## config.mk

```make
export PLATFORM = asap7
export DESIGN_NAME = std_fifo_fwft_adapter
export DESIGN_NICKNAME = d
export VERILOG_FILES = /design/src/rtl/std_fifo_fwft_adapter.sv
export SDC_FILE = /design/constraint.sdc
export NUM_CORES = 1
export LEC_CHECK = 0
export BUFFER_PORTS_ARGS = -buffer_cell BUFx2_ASAP7_75t_R
export CORE_AREA = 1 1 8.4 8.6
export CORNER = WC
export DETAILED_ROUTE_END_ITERATION = 8
export DIE_AREA = 0 0 9.4 9.6
export PLACE_DENSITY = 0.88
export RECOVER_POWER = 50
export SLEW_MARGIN = 20
export SYNTH_ARGS = -nofsm -noshare
export SYNTH_HDL_FRONTEND = slang
export SYNTH_SLANG_ARGS = --single-unit
```

## constraint.sdc

```tcl
# times in ps, capacitances in fF
create_clock -name clk -period 980 [get_ports clk]
set_clock_uncertainty 10 [all_clocks]
set_input_delay 49 -clock clk [delete_from_list [all_inputs] [get_ports clk]]
set_output_delay 49 -clock clk [all_outputs]
set_load 2 [all_outputs]
```

## src/rtl/std_fifo_fwft_adapter.sv

```systemverilog
// -----------------------------------------------------------------------------
// std_fifo_fwft_adapter
//
// Presents a first-word-fall-through read port in front of a standard-mode
// FIFO whose read data arrives READ_LATENCY cycles after the read strobe.
// Words are prefetched into a small circular buffer. A valid shift register
// tracks reads still in flight, so issue never exceeds the buffer space.
//
// Parameters
//   READ_LATENCY : cycles from standard_fifo_rd_en sampled to data valid (1..8)
//   DOUT_WIDTH   : data width (1..1024)
//   BUF_DEPTH    : prefetch buffer entries (>= 2; READ_LATENCY+2 for 1 word/clk)
//   CNT_WIDTH    : width of fwft_data_count (derived from BUF_DEPTH)
//
// Ports
//   clk                 in   sole clock, rising edge
//   arst                in   asynchronous active-high reset
//   flush               in   synchronous: empty buffer, drop in-flight reads
//   standard_fifo_dout  in   read data from the standard FIFO
//   standard_fifo_empty in   standard FIFO empty
//   standard_fifo_rd_en out  read strobe to the standard FIFO
//   fwft_fifo_dout      out  head-of-buffer word
//   fwft_fifo_empty     out  buffer holds no word
//   fwft_fifo_rd_en     in   consumer pop / acknowledge
//   fwft_data_count     out  words held in the buffer (in-flight excluded)
//   underflow           out  sticky: pop attempted while empty
// -----------------------------------------------------------------------------
module std_fifo_fwft_adapter #(
  parameter int unsigned READ_LATENCY = 1,
  parameter int unsigned DOUT_WIDTH   = 8,
  parameter int unsigned BUF_DEPTH    = 4,
  parameter int unsigned CNT_WIDTH    = $clog2(BUF_DEPTH + 1)
) (
  input  logic                  clk,
  input  logic                  arst,
  input  logic                  flush,
  input  logic [DOUT_WIDTH-1:0] standard_fifo_dout,
  input  logic                  standard_fifo_empty,
  output logic                  standard_fifo_rd_en,
  output logic [DOUT_WIDTH-1:0] fwft_fifo_dout,
  output logic                  fwft_fifo_empty,
  input  logic                  fwft_fifo_rd_en,
  output logic [CNT_WIDTH-1:0]  fwft_data_count,
  output logic                  underflow
);

  localparam int unsigned PTR_W = $clog2(BUF_DEPTH);
  localparam int unsigned IF_W  = $clog2(READ_LATENCY + 1);
  localparam int unsigned SUM_W = CNT_WIDTH + IF_W + 1;

  logic [READ_LATENCY-1:0] r_valid;
  logic [DOUT_WIDTH-1:0]   r_mem [BUF_DEPTH];
  logic [PTR_W-1:0]        r_wr_ptr;
  logic [PTR_W-1:0]        r_rd_ptr;
  logic [CNT_WIDTH-1:0]    r_count;
  logic                    r_underflow;

  logic [READ_LATENCY-1:0] w_valid_nxt;
  logic [IF_W-1:0]         w_inflight;
  logic [SUM_W-1:0]        w_reserved;
  logic                    w_empty;
  logic                    w_cap;
  logic                    w_pop;

  function automatic logic [PTR_W-1:0] ptr_inc(input logic [PTR_W-1:0] p);
    // Explicit wrap so non-power-of-two depths are legal.
    return (p == PTR_W'(BUF_DEPTH - 1)) ? '0 : p + PTR_W'(1);
  endfunction

  assign w_empty = (r_count == '0);
  assign w_cap   = r_valid[READ_LATENCY-1];
  assign w_pop   = fwft_fifo_rd_en && !w_empty;

  always_comb begin
    w_inflight = '0;
    for (int unsigned i = 0; i < READ_LATENCY; i++) begin
      w_inflight = w_inflight + IF_W'(r_valid[i]);
    end
  end

  always_comb begin
    w_valid_nxt    = '0;
    w_valid_nxt[0] = standard_fifo_rd_en;
    for (int unsigned i = 1; i < READ_LATENCY; i++) begin
      w_valid_nxt[i] = r_valid[i-1];
    end
  end

  // Space is reserved for every read in flight; a same-cycle pop earns no
  // credit, which keeps the issue path free of the consumer's rd_en.
  assign w_reserved          = SUM_W'(r_count) + SUM_W'(w_inflight);
  assign standard_fifo_rd_en = !standard_fifo_empty && !flush &&
                               (w_reserved < SUM_W'(BUF_DEPTH));

  assign fwft_fifo_dout  = r_mem[r_rd_ptr];
  assign fwft_fifo_empty = w_empty;
  assign fwft_data_count = r_count;
  assign underflow       = r_underflow;

  // In-flight tracker
  always_ff @(posedge clk or posedge arst) begin
    if (arst) begin
      r_valid <= '0;
    end else if (flush) begin
      r_valid <= '0;
    end else begin
      r_valid <= w_valid_nxt;
    end
  end

  // Pointers and occupancy; flush wins over a capture on the same edge.
  always_ff @(posedge clk or posedge arst) begin
    if (arst) begin
      r_wr_ptr <= '0;
      r_rd_ptr <= '0;
      r_count  <= '0;
    end else if (flush) begin
      r_wr_ptr <= '0;
      r_rd_ptr <= '0;
      r_count  <= '0;
    end else begin
      if (w_cap) r_wr_ptr <= ptr_inc(r_wr_ptr);
      if (w_pop) r_rd_ptr <= ptr_inc(r_rd_ptr);
      case ({w_cap, w_pop})
        2'b10:   r_count <= r_count + CNT_WIDTH'(1);
        2'b01:   r_count <= r_count - CNT_WIDTH'(1);
        default: r_count <= r_count;
      endcase
    end
  end

  // Storage is cleared only by arst so the head word reads 0 out of reset.
  always_ff @(posedge clk or posedge arst) begin
    if (arst) begin
      for (int unsigned i = 0; i < BUF_DEPTH; i++) begin
        r_mem[i] <= '0;
      end
    end else if (w_cap && !flush) begin
      r_mem[r_wr_ptr] <= standard_fifo_dout;
    end
  end

  always_ff @(posedge clk or posedge arst) begin
    if (arst) begin
      r_underflow <= 1'b0;
    end else if (flush) begin
      r_underflow <= 1'b0;
    end else if (fwft_fifo_rd_en && w_empty) begin
      r_underflow <= 1'b1;
    end
  end

  // The issue rule reserves a slot for every in-flight read, so a capture
  // can never land in a full buffer.
  a_no_overflow: assert property (@(posedge clk) disable iff (arst)
    (w_cap && !flush) |-> (r_count != CNT_WIDTH'(BUF_DEPTH)));

endmodule
```

# ---- Word level (Yosys, flattened, before mapping)
# Index checks and enable logic that the tools add are counted.
dict set report totals {
  register_bits 41
}
dict set report op_classes {
  addsub 5
  magnitude_cmp 4
  eq_ne 4
  n_mux 17
  n_bitwise 2
  n_reduce_logical 14
}
# cell n
set op_table {}
lappend op_table {{32-bit bitwise mux} 1}
lappend op_table {{8-bit 2-to-1 mux} 3}
lappend op_table {{8-bit binary-select mux with 2-bit select} 1}
lappend op_table {{8-bit demux with 2-bit select} 1}
lappend op_table {{2-bit 2-to-1 mux} 6}
lappend op_table {{2-bit == test, second input constant} 3}
lappend op_table {{3-bit >= comparator, second input constant} 2}
lappend op_table {{1-bit logical AND} 6}
lappend op_table {{2-bit NOT with 3-bit output} 2}
lappend op_table {{3-bit case mux with 2 select lines} 1}
lappend op_table {{2-bit nonzero test} 3}
lappend op_table {{2-bit by 1-bit adder with 2-bit output, second input constant} 2}
lappend op_table {{3-bit by 1-bit adder with 4-bit output} 1}
lappend op_table {{4-bit by 3-bit < comparator with 1-bit output, second input constant} 1}
lappend op_table {{3-bit by 1-bit adder with 3-bit output, second input constant} 1}
lappend op_table {{1-bit logical NOT} 3}
lappend op_table {{3-bit logical NOT} 1}
lappend op_table {{3-bit by 1-bit < comparator with 1-bit output, second input constant} 1}
lappend op_table {{1-bit 2-to-1 mux} 3}
lappend op_table {{3-bit 2-to-1 mux} 1}
lappend op_table {{3-bit nonzero test} 1}
lappend op_table {{3-bit by 1-bit subtractor with 3-bit output, second input constant} 1}
lappend op_table {{2-bit by 1-bit == test with 1-bit output, second input constant} 1}

# ---- Logic depth before layout (Yosys ltp)
# Gate-level depths: netlist of the first run.
dict set report logic_depth {
  ltp_word 6
  depth_mapped 6
}

# ---- Least setup slack after synthesis of the first run
# OpenSTA, ideal clock, no wires.
dict set report synth_timing {
  path_kind {register to register}
  startpoint {register r_wr_ptr[0]}
  endpoint {register r_mem[0] (netlist name)}
  setup_time_ps 34.0
  arrival_time_ps 305.4
  t_required_ps 936.0
  path_slack_ps 630.6
  path_stages_with_launch 6
  path_buffers 2
  synth_period_minus_slack_ps 349.4
  cell_sequence {DFFASRHQNx1 -> OR4x1 -> BUFx3 -> BUFx6f -> NAND2x1 -> OA21x2}
}
dict set report synth_via {
  elab_chain_cells 6
  elab_cells_between_ends 7
  classes_between {order compare (2); mux (3); bitwise (1); reduce/logical (1)}
}
# element line_no
set synth_lines {}
lappend synth_lines {{start, declared} 53} ;# logic [PTR_W-1:0] r_wr_ptr;
lappend synth_lines {{start signal, assigned} 122} ;# if (w_cap) r_wr_ptr <= ptr_inc(r_wr_ptr);
lappend synth_lines {{2-bit NOT with 3-bit output (not written as such) *} 139} ;# r_mem[r_wr_ptr] <= standard_fifo_dout;
lappend synth_lines {{3-bit >= comparator (not written as such) or 3-bit by 1-bit < comparator with 1-bit output (tied branches)} 139}
lappend synth_lines {{1-bit logical AND (not written as such)} 139}
lappend synth_lines {{8-bit 2-to-1 mux (not written as such)} 139}
lappend synth_lines {{8-bit demux with 2-bit select *} 139}
lappend synth_lines {{32-bit bitwise mux *} 139}
lappend synth_lines {{end signal, assigned by index} 139}
lappend synth_lines {{end, declared} 52} ;# logic [DOUT_WIDTH-1:0] r_mem [BUF_DEPTH];
# Every way passes the cells marked *; elsewhere a longest branch is shown, timed or not.
# A chain may end at the register's enable or synchronous reset.

# ---- Worst setup path after layout of the first run
dict set report layout_timing {
  startpoint {register r_rd_ptr[1]}
  endpoint {output fwft_fifo_dout[5]}
}
dict set report layout_via {
  elab_chain_cells 4
}
# element line_no
set layout_lines {}
lappend layout_lines {{start, declared} 54} ;# logic [PTR_W-1:0] r_rd_ptr;
lappend layout_lines {{start signal, assigned} 123} ;# if (w_pop) r_rd_ptr <= ptr_inc(r_rd_ptr);
lappend layout_lines {{2-bit NOT with 3-bit output (not written as such)} 95} ;# assign fwft_fifo_dout = r_mem[r_rd_ptr];
lappend layout_lines {{8-bit binary-select mux with 2-bit select} 95}
lappend layout_lines {{8-bit 2-to-1 mux (not written as such) (2 in a row)} 95}
lappend layout_lines {{end, declared} 40} ;# output logic [DOUT_WIDTH-1:0] fwft_fifo_dout,
# No other way between the ends. The select of a mux whose other input is x is not followed.

==> results of run 1 <==
[cells in the mapped netlist (4+ instances only)]
cell type / instances / share of area [%]
NOR2x1: 9 / 2.4
OR4x1: 4 / 1.2
BUFx6f: 8 / 3.5
INVx1: 26 / 3.4
OA21x2: 33 / 10
NAND2x1: 41 / 11
OAI21x1: 6 / 2.1
AO21x1: 17 / 4.5
DFFASRHQNx1: 41 / 47
OA211x2: 8 / 2.8
OR3x1: 5 / 1.3
[logic make-up after synthesis]
group                  Yosys count  share of synthesized area [%]
XOR/XNOR                         3                           1.50
other                            1                          0.132
flip-flops                      41                           46.9
AND/OR/NAND/NOR                 72                           19.8
buffers and inverters           45                           11.4
AO/OA/AOI/OAI                   66                           20.3
[power groups by stage]
stage / Clock [uW] / Sequential (uW) / Combinational [uW]
2_1_floorplan: 0 / 47.9 / 28.3
3_3_place_gp: 0 / 49.7 / 30.7
3_5_place_dp: 0 / 49.8 / 31.2
4_1_cts: 19.1 / 48.8 / 32.0
5_1_grt: 20.1 / 49.3 / 33.4
6_report: 18.9 / 48.8 / 31.7
[repair_timing]
action / CTS / global route
hold buffers: 14 / 0
hold endpoints to repair: 42 / 0
setup buffers: 0 / 0
[state kept, by name (all words and copies together) (netlist names)]
name	cells
r_wr_ptr	2
r_valid	1
r_rd_ptr	2
fwft_data_count	3
underflow	1
r_mem	32
[path summary, 6_finish.rpt]
check / end / cells after the start / startpoint
max in group asynchronous: fwft_data_count[1] / 5 / arst
worst max-delay path: fwft_fifo_dout[5] / 5 / r_rd_ptr[1]
min in group asynchronous: r_mem[1] / 4 / arst
worst max register to register: r_mem[2] / 3 / r_valid
worst min-delay path: r_mem[15] / 3 / standard_fifo_dout[7]
worst min register to register: r_mem[28] / 2 / r_mem[28]
[per-stage QoR]
step	cells	setup WS, ps	power (uW)	utilization (%)	instance area (sq um)
CTS	354	384	99.9	70.2	37.6
global placement	332	496	80.4	67.1	35.9
detailed placement	332	490	80.9	67.1	35.9
global route	354	362	103	70.0	37.5
floorplan	268	631	76.2	-	34.9
finish	354	383	99.4	70.0	37.5
[worst max-delay path: stages, from the launching register on]
cell         delay, ps
DFFASRHQNx1        187
BUFx2              114
NAND2x1             23
OA211x2             58
AO21x1              35
BUFx2               35
[routing by layer]
metal / up-vias / share of wire (%)
M3: 127 / 50
M5: 0 / 4.6
M6: 0 / 0
M7: - / 0
M2: 1177 / 36
M4: 23 / 9.4
M1: 837 / -
[area by class of cell]
type | count | area, sq um | area share (%)
tie | 41 | 1.79 | 4.79
inverter | 27 | 1.20 | 3.19
clock inverter | 2 | 0.175 | 0.467
clock buffer | 6 | 0.437 | 1.17
timing repair buffer | 42 | 3.06 | 8.17
tap | 54 | 1.57 | 4.20
sequential | 41 | 15.5 | 41.5
multi-input combinational | 141 | 13.7 | 36.5
==> flow_summary.ini, run 1 <==
[clock_tree]
cts_inserted_buffers = 5
cts_sinks = 41
clockRootBuffer = BUFx2
htree_levels = 2
ctsResizeCount = 0
clk_path_buf_depth = 2
clk_pin_slew_ps = 64
clk_latency_ps = 81
cts_tree = done

[floorplanning]
start_util_pct = 61.8
die_h_microns = 9.60
die_area_sq_um = 90.2
die_x_microns = 9.40
io_pins = 27
rows = 27
core_sq_um = 53.5

[cells_and_area]
syn2layout_area_growth_pct = 13.2
drive_gt1_share_pct = 33.3
mostFrequentLayoutCell = BUFx2
mostFrequentLayoutCells = 48 x BUFx2, 41 x NAND2x1, 41 x DFFASRHQNx1, 41 x TIEHIx1, 33 x OA21x2
antenna_cells = 0
nets = 312
fillers = 278

[route]
wl_m2_microns = 195
routedWlPerCell_microns = 1.54
drt-initial-drc-count = 48
drc = 0
vias = 2164
route.m3.wl_microns = 271
wl_m4_microns = 51
vias_per_cell = 6.11
ant_nets = 0
first_pass_iters = 3
routed_wl_microns = 544

[pwr]
clockPowerShare_pct = 19.0
power_frac_comb_pct = 31.9
p_per_area_nw_per_um2 = 2650
peakVddDrop_mv = 0.728
p_int_uw = 66.3
swShare_pct = 32.9
p_leak_uw = 0.343
seqPwrFrac_pct = 49.1
p_sw_uw = 32.7

[placed_design]
port_buffers = 26
hpwl_microns = 374
place_congestion = 0.522

[critical_path]
criticalPathCategory = register to output port
reg2reg_slack_ps = 519
cp.required_ps = 921
crit_fanout = 18
arrival_ps = 538
crit_path_end_kind = output port
start_kind = register

[synthesis]
synth_area_sq_um = 33.1
seq_area_frac_synth_pct = 46.9
synth_cell_types = 27
synthFlopType = DFFASRHQNx1
ys_warn_count = 1
async_reset_ff_share_pct = 100
syn_avg_cell_area_sq_um = 0.145
synth-seq-cells = 41
syn-instance-count = 228

[grt]
grt-ovfl-total = 0
top_usage_layer = M2
use_m4_pct = 2.46
grt_max_degree = 34
grt_util_m2_pct = 17.3
grt_util_all_layers_pct = 8.06
grt_pass1_wl_microns = 925
grt_pass1_vias = 2131
m3_usage_pct = 16.8

[status]
status = finished clean

[sta]
worst_slew_pin_slew_ps = 233
drv_slew = 0
setup_violations = 0
rsz0062_at_grt = no
max_freq_ghz = 1.68
whs_ps = 9.63
maxSlewHeadroom_pct = 27.1
hold_violations = 0
fin_setup_tns_ps = 0
period_share_pct = 60.9
period_needed_ps = 597

[job]
drv_cap = 0

[min_path]
hp-class = input pin to register
No activity file was read; power rests on OpenSTA's default activity.
==> run 2, diff against run 1 <==
--- a/config.mk
+++ b/config.mk
@@ -5,12 +5,13 @@
 export SDC_FILE = /design/constraint.sdc
 export NUM_CORES = 1
 export LEC_CHECK = 0
+export ABC_AREA = 1
 export BUFFER_PORTS_ARGS = -buffer_cell BUFx2_ASAP7_75t_R
-export CORE_AREA = 1 1 8.4 8.6
+export CORE_AREA = 1 1 8.5 8.7
 export CORNER = WC
 export DETAILED_ROUTE_END_ITERATION = 8
-export DIE_AREA = 0 0 9.4 9.6
-export PLACE_DENSITY = 0.88
+export DIE_AREA = 0 0 9.5 9.7
+export PLACE_DENSITY = 0.84
 export RECOVER_POWER = 50
 export SLEW_MARGIN = 20
 export SYNTH_ARGS = -nofsm -noshare
==> constraint.sdc (replaced) <==
# times in ps, capacitances in fF
create_clock -name clk -period 620 [get_ports clk]
set_clock_uncertainty 10 [all_clocks]
set_input_delay 31 -clock clk [delete_from_list [all_inputs] [get_ports clk]]
set_output_delay 31 -clock clk [all_outputs]
set_load 2 [all_outputs]
==> flow_summary.ini, run 2 <==
[clock_tree]
clockRootBuffer = BUFx2
clk_latency_ps = 80
postCtsSetupRepairBufs = 0
htree_levels = 2
clk_path_buf_depth = 2
cts_tree = done
cts_inserted_buffers = 5
cts_sinks = 41
clk_pin_slew_ps = 55

[synthesis]
seq_area_frac_synth_pct = 49.0
synth-seq-cells = 41
synth_largest_area_cell = DFFASRHQNx1
synth_comb_area_leader = compound AO/OA/AOI/OAI gates
syn_avg_cell_area_sq_um = 0.149
yosys-top-cells-count = 61 x AO21x1, 41 x DFFASRHQNx1, 38 x NOR2x1
synth_area_sq_um = 31.7
syn-instance-count = 213
synth_top_area_share_pct = 49.0
synthXorXnorAreaFrac_pct = 1.01
synthFlopType = DFFASRHQNx1
synth_compound_area_share_pct = 21.2
ys_warn_count = 1
synth_cell_types = 25
synthMostInstantiatedCell = AO21x1
async_reset_ff_share_pct = 100
yosys.area_share.simple_pct = 20.0
netlist_top_cells_area = DFFASRHQNx1 49%, AO21x1 17%, NOR2x1 10%, BUFx12f 3.3%, NAND2x1 2.8%
synth_fa_ha_area_share_pct = 0

[route]
top_layer = M5
wl_m2_microns = 199
route.m3.wl_microns = 264
vias_per_cell = 6.01
routedWlPerCell_microns = 1.48
vias = 2126
ant_nets = 0
first_pass_iters = 3
routed_wl_microns = 524
drc = 0
wl_m4_microns = 41
drt-initial-drc-count = 49

[placed_design]
place_congestion = 0.537
port_buffers = 26
place_inst = 324
hpwl_microns = 359

[cells_and_area]
antenna_cells = 0
drive_gt1_share_pct = 25.8
mostFrequentLayoutCells = 61 x AO21x1, 56 x BUFx2, 41 x DFFASRHQNx1, 41 x TIEHIx1, 38 x NOR2x1
nets = 311
top_register = r_mem
syn2layout_area_growth_pct = 17.7
fin_cells = 354
mostFrequentLayoutCell = AO21x1
largest_reg_flops = 32

[critical_path]
critical_path.top_delay_family = flip-flops
cp_num_cells = 5
reg2reg_slack_ps = 218
path_cells = INVx2 > AO21x1 > AO21x1 > NAND2x1 > BUFx2
cp.required_ps = 579
max_stage_delay_ps = 156
crit_top_cell = AO21x1
crit_fanout = 18
reg2reg_from = r_valid
crit_slowest_cell = DFFASRHQNx1
arrival_ps = 457
criticalPathCategory = register to output port
crit_path_end_kind = output port
path_buf_inv = 2
start_kind = register
r2r_cells = 3
r2r-end = r_mem[26]

[status]
status = finished clean

[sta]
setup_violations = 0
maxSlewHeadroom_pct = 13.5
rsz0062_at_grt = no
drv_slew = 0
max_freq_ghz = 2.01
hold_violations = 0
period_share_pct = 80.3
fin_setup_tns_ps = 0
period_needed_ps = 498
worst_slew_pin_slew_ps = 277

[floorplanning]
core_sq_um = 56.3
io_pins = 27
start_util_pct = 56.3
rows = 28
die_x_microns = 9.50
die_area_sq_um = 92.2
die_h_microns = 9.70

[grt]
grt_util_all_layers_pct = 7.36
grt_pass1_vias = 1933
grt_pass1_wl_microns = 878
grt-ovfl-total = 0
grt_max_degree = 22

[min_path]
hp-start = flush
hp-class = input pin to register
min_to = fwft_data_count[0]
hold_depth = 4

[pwr]
p_leak_uw = 0.328
peakVddDrop_mv = 1.33
p_per_area_nw_per_um2 = 5750
power_uw = 214

[job]
drv_cap = 0
run 2: cells by family after synthesis:
family | after synthesis
AOI/OAI and AO/OA | 74
and+or+nand+nor | 68
DFF | 41
buffers and inverters | 27
xor gates and xnor gates | 2
other | 1
run 2: power by group:
group	total (uW)	internal, uW	switching, uW
sequential	91.4	76.8	14.5
clock	30.6	11.4	19.2
combinational	92.5	48.6	43.7
run 2: stage by stage:
stage          worst slack (ps)  hold WS (ps)  instance area (sq um)  utilization (%)
2_1_floorplan               252          31.6                   33.5                -
3_3_place_gp                225          61.9                   35.1             62.2
3_5_place_dp                223          61.4                   35.1             62.2
4_1_cts                     120          5.51                   37.4             66.3
5_1_grt                    96.1          5.66                   37.3             66.3
6_report                    122          8.56                   37.3             66.3
run 2: final cells by class:
class / instances / area [sq um]
Sequential cell: 41 / 15.5
Timing Repair Buffer: 51 / 3.72
Multi-Input combinational cell: 144 / 13.4
Tap cell: 56 / 1.63
Tie cell: 41 / 1.79
Clock buffer: 6 / 0.539
Clock inverter: 1 / 0.0875
Inverter: 14 / 0.627
Fill cell: 325 / 19.0
run 2: tightest hold or removal path, delay by kind of cell:
| family | cells | cell delay, ps |
|---|---|---|
| AO/OA/AOI/OAI | 2 | 42 |
| buffers and inverters | 2 | 56 |
run 2: what timing repair did:
action,in CTS,in global routing
gates resized for setup,0,0
hold buffers,23,0
endpoints found under the hold margin,57,0
run 2: how the worst max path moves through the flow:
stage                    endpoint  slack [ps]          startpoint
5_1_grt         fwft_fifo_dout[4]          96         r_rd_ptr[0]
6_report        fwft_fifo_dout[5]         122         r_rd_ptr[0]
4_1_cts         fwft_fifo_dout[4]         120         r_rd_ptr[0]
2_1_floorplan  fwft_data_count[1]         252  fwft_data_count[0]
3_3_place_gp    fwft_fifo_dout[4]         225         r_rd_ptr[0]
3_5_place_dp    fwft_fifo_dout[7]         223         r_rd_ptr[0]
run 2: metal layers:
layer | global-route usage [%] | up-vias
M2 | 16.7 | 1156
M7 | 0 | -
M1 | - | 826
M3 | 14.5 | 121
M4 | 2.21 | 23
M5 | 2.79 | 0
M6 | 0 | 0
==> run 3, diff against run 2 <==
--- a/config.mk
+++ b/config.mk
@@ -5,12 +5,12 @@
 export SDC_FILE = /design/constraint.sdc
 export NUM_CORES = 1
 export LEC_CHECK = 0
-export ABC_AREA = 1
+export ABC_AREA = 0
 export BUFFER_PORTS_ARGS = -buffer_cell BUFx2_ASAP7_75t_R
-export CORE_AREA = 1 1 8.5 8.7
+export CORE_AREA = 1 1 8.6 8.8
 export CORNER = WC
 export DETAILED_ROUTE_END_ITERATION = 8
-export DIE_AREA = 0 0 9.5 9.7
+export DIE_AREA = 0 0 9.6 9.8
 export PLACE_DENSITY = 0.84
 export RECOVER_POWER = 50
 export SLEW_MARGIN = 20
==> constraint.sdc (replaced) <==
# times in ps, capacitances in fF
create_clock -name clk -period 467 [get_ports clk]
set_clock_uncertainty 10 [all_clocks]
set_input_delay 23.35 -clock clk [delete_from_list [all_inputs] [get_ports clk]]
set_output_delay 23.35 -clock clk [all_outputs]
set_load 2 [all_outputs]
==> flow_summary.ini, run 3 (same netlist as run 1, synthesis figures left out) <==
[clock_tree]
clk_pin_slew_ps = 52
clk_path_buf_depth = 2
cts_tree = done
cts_sinks = 41
htree_levels = 2
cts_inserted_buffers = 5
clockRootBuffer = BUFx2
clk_latency_ps = 78

[sta]
max_freq_ghz = 2.28
period_share_pct = 93.8
hold_violations = 0
fin_setup_tns_ps = 0
maxSlewHeadroom_pct = -36.6
period_needed_ps = 438
rsz0062_at_grt = no
drv_slew = 35
worst_slew_pin_slew_ps = 437
setup_violations = 0

[cells_and_area]
mostFrequentLayoutCells = 59 x BUFx2, 41 x NAND2x1, 41 x DFFASRHQNx1, 41 x TIEHIx1, 33 x OA21x2
largest_reg_flops = 32
register_area_sq_um = 15.5
antenna_cells = 0
fillers = 275
mostFrequentLayoutCell = BUFx2
nets = 326
drive_gt1_share_pct = 36.1
syn2layout_area_growth_pct = 17.0
fin_cells = 369
multiInputGateArea_sq_um = 13.7
top_register = r_mem

[pwr]
swShare_pct = 31.4
peakVddDrop_mv = 1.44
p_sw_uw = 66.5
power_frac_comb_pct = 33.1
p_leak_uw = 0.365
p_per_area_nw_per_um2 = 5470
seqPwrFrac_pct = 47.5
clockPowerShare_pct = 19.4
p_int_uw = 145

[route]
drc = 0
routedWlPerCell_microns = 1.48
wl_m2_microns = 202
first_pass_iters = 3
drt-initial-drc-count = 44
vias_per_cell = 6.12
wl_m4_microns = 49
ant_nets = 0
routed_wl_microns = 546
vias = 2258
route.m3.wl_microns = 273

[critical_path]
r2r_cells = 3
arrival_ps = 405
cp.required_ps = 434
crit_path_end_kind = output port
criticalPathCategory = register to output port
crit_fanout = 11
start_kind = register

[placed_design]
place_congestion = 0.509
hpwl_microns = 357
place_inst = 339
port_buffers = 26

[floorplanning]
die_x_microns = 9.60
core_sq_um = 57.2
start_util_pct = 57.9
io_pins = 27
die_area_sq_um = 94.1
die_h_microns = 9.80
rows = 28

[grt]
grt_max_degree = 35
grt-ovfl-total = 0
grt_util_all_layers_pct = 7.44
grt_pass1_vias = 2029
grt_pass1_wl_microns = 899

[status]
violations = max-slew violations
status = finished with violations

[min_path]
hold_depth = 5
hp-class = input pin to register

[job]
drv_cap = 0
==> run 3: power by group through the flow <==
stage,registers [uW],clock network [uW],logic [uW]
after detailed placement,102,0,67.3
after global placement,102,0,66.4
final,101,41.2,70.0
after global routing,101,44.3,73.4
after floorplan,100,0,59.1
after CTS,100,41.9,70.1
==> run 3: worst paths after layout <==
path | startpoint | end | slack [ps]
max reg2reg | r_wr_ptr[0] | r_mem[3] | 63
max | r_valid | standard_fifo_rd_en | 29
min in group asynchronous | arst | r_mem[1] | 71
min | standard_fifo_empty | r_valid | 10
min reg2reg | r_mem[29] | r_mem[29] | 92
max in group asynchronous | arst | r_mem[2] | 181
==> run 3: per-stage QoR <==
stage | hold WS, ps | worst slack, ps | util, % | total power (uW) | instance area, sq um
floorplan | 2.29 | 118 | - | 159 | 34.9
global placement | 42.8 | 80.0 | 63.7 | 169 | 36.4
detailed placement | 44.5 | 76.4 | 63.7 | 170 | 36.4
CTS | 3.09 | 13.9 | 67.8 | 212 | 38.7
global route | 5.23 | 15.6 | 67.8 | 219 | 38.7
finish | 9.52 | 29.0 | 67.8 | 212 | 38.7
==> run 3: worst max-delay path, stage by stage, from the launching register on <==
cell and delay [ps]:
DFFASRHQNx1 123, BUFx2 70, OR3x1 60, AND4x1 36, BUFx2 36
==> run 3: final cells by class <==
type / instances / area share, %
Clock buffer: 6 / 1.47
Sequential cell: 41 / 40.1
Tie cell: 41 / 4.63
Tap cell: 56 / 4.22
Multi-Input combinational cell: 141 / 35.5
Timing Repair Buffer: 56 / 10.8
Inverter: 27 / 3.09
Clock inverter: 1 / 0.188
==> run 3: timing repair <==
action,CTS,global route
endpoints found under the setup margin,0,6
gates resized for setup,0,1
setup buffers,0,0
hold buffers,23,0
endpoints found under the hold margin,69,0
==> run 3: layer usage <==
layer	share of wire (%)	global-route usage, %	vias to the layer above
M5	3.5	2.36	0
M1	-	-	864
M4	9.0	2.24	23
M2	37	16.9	1254
M7	0	0	-
M6	0	0	0
M3	50	14.9	117
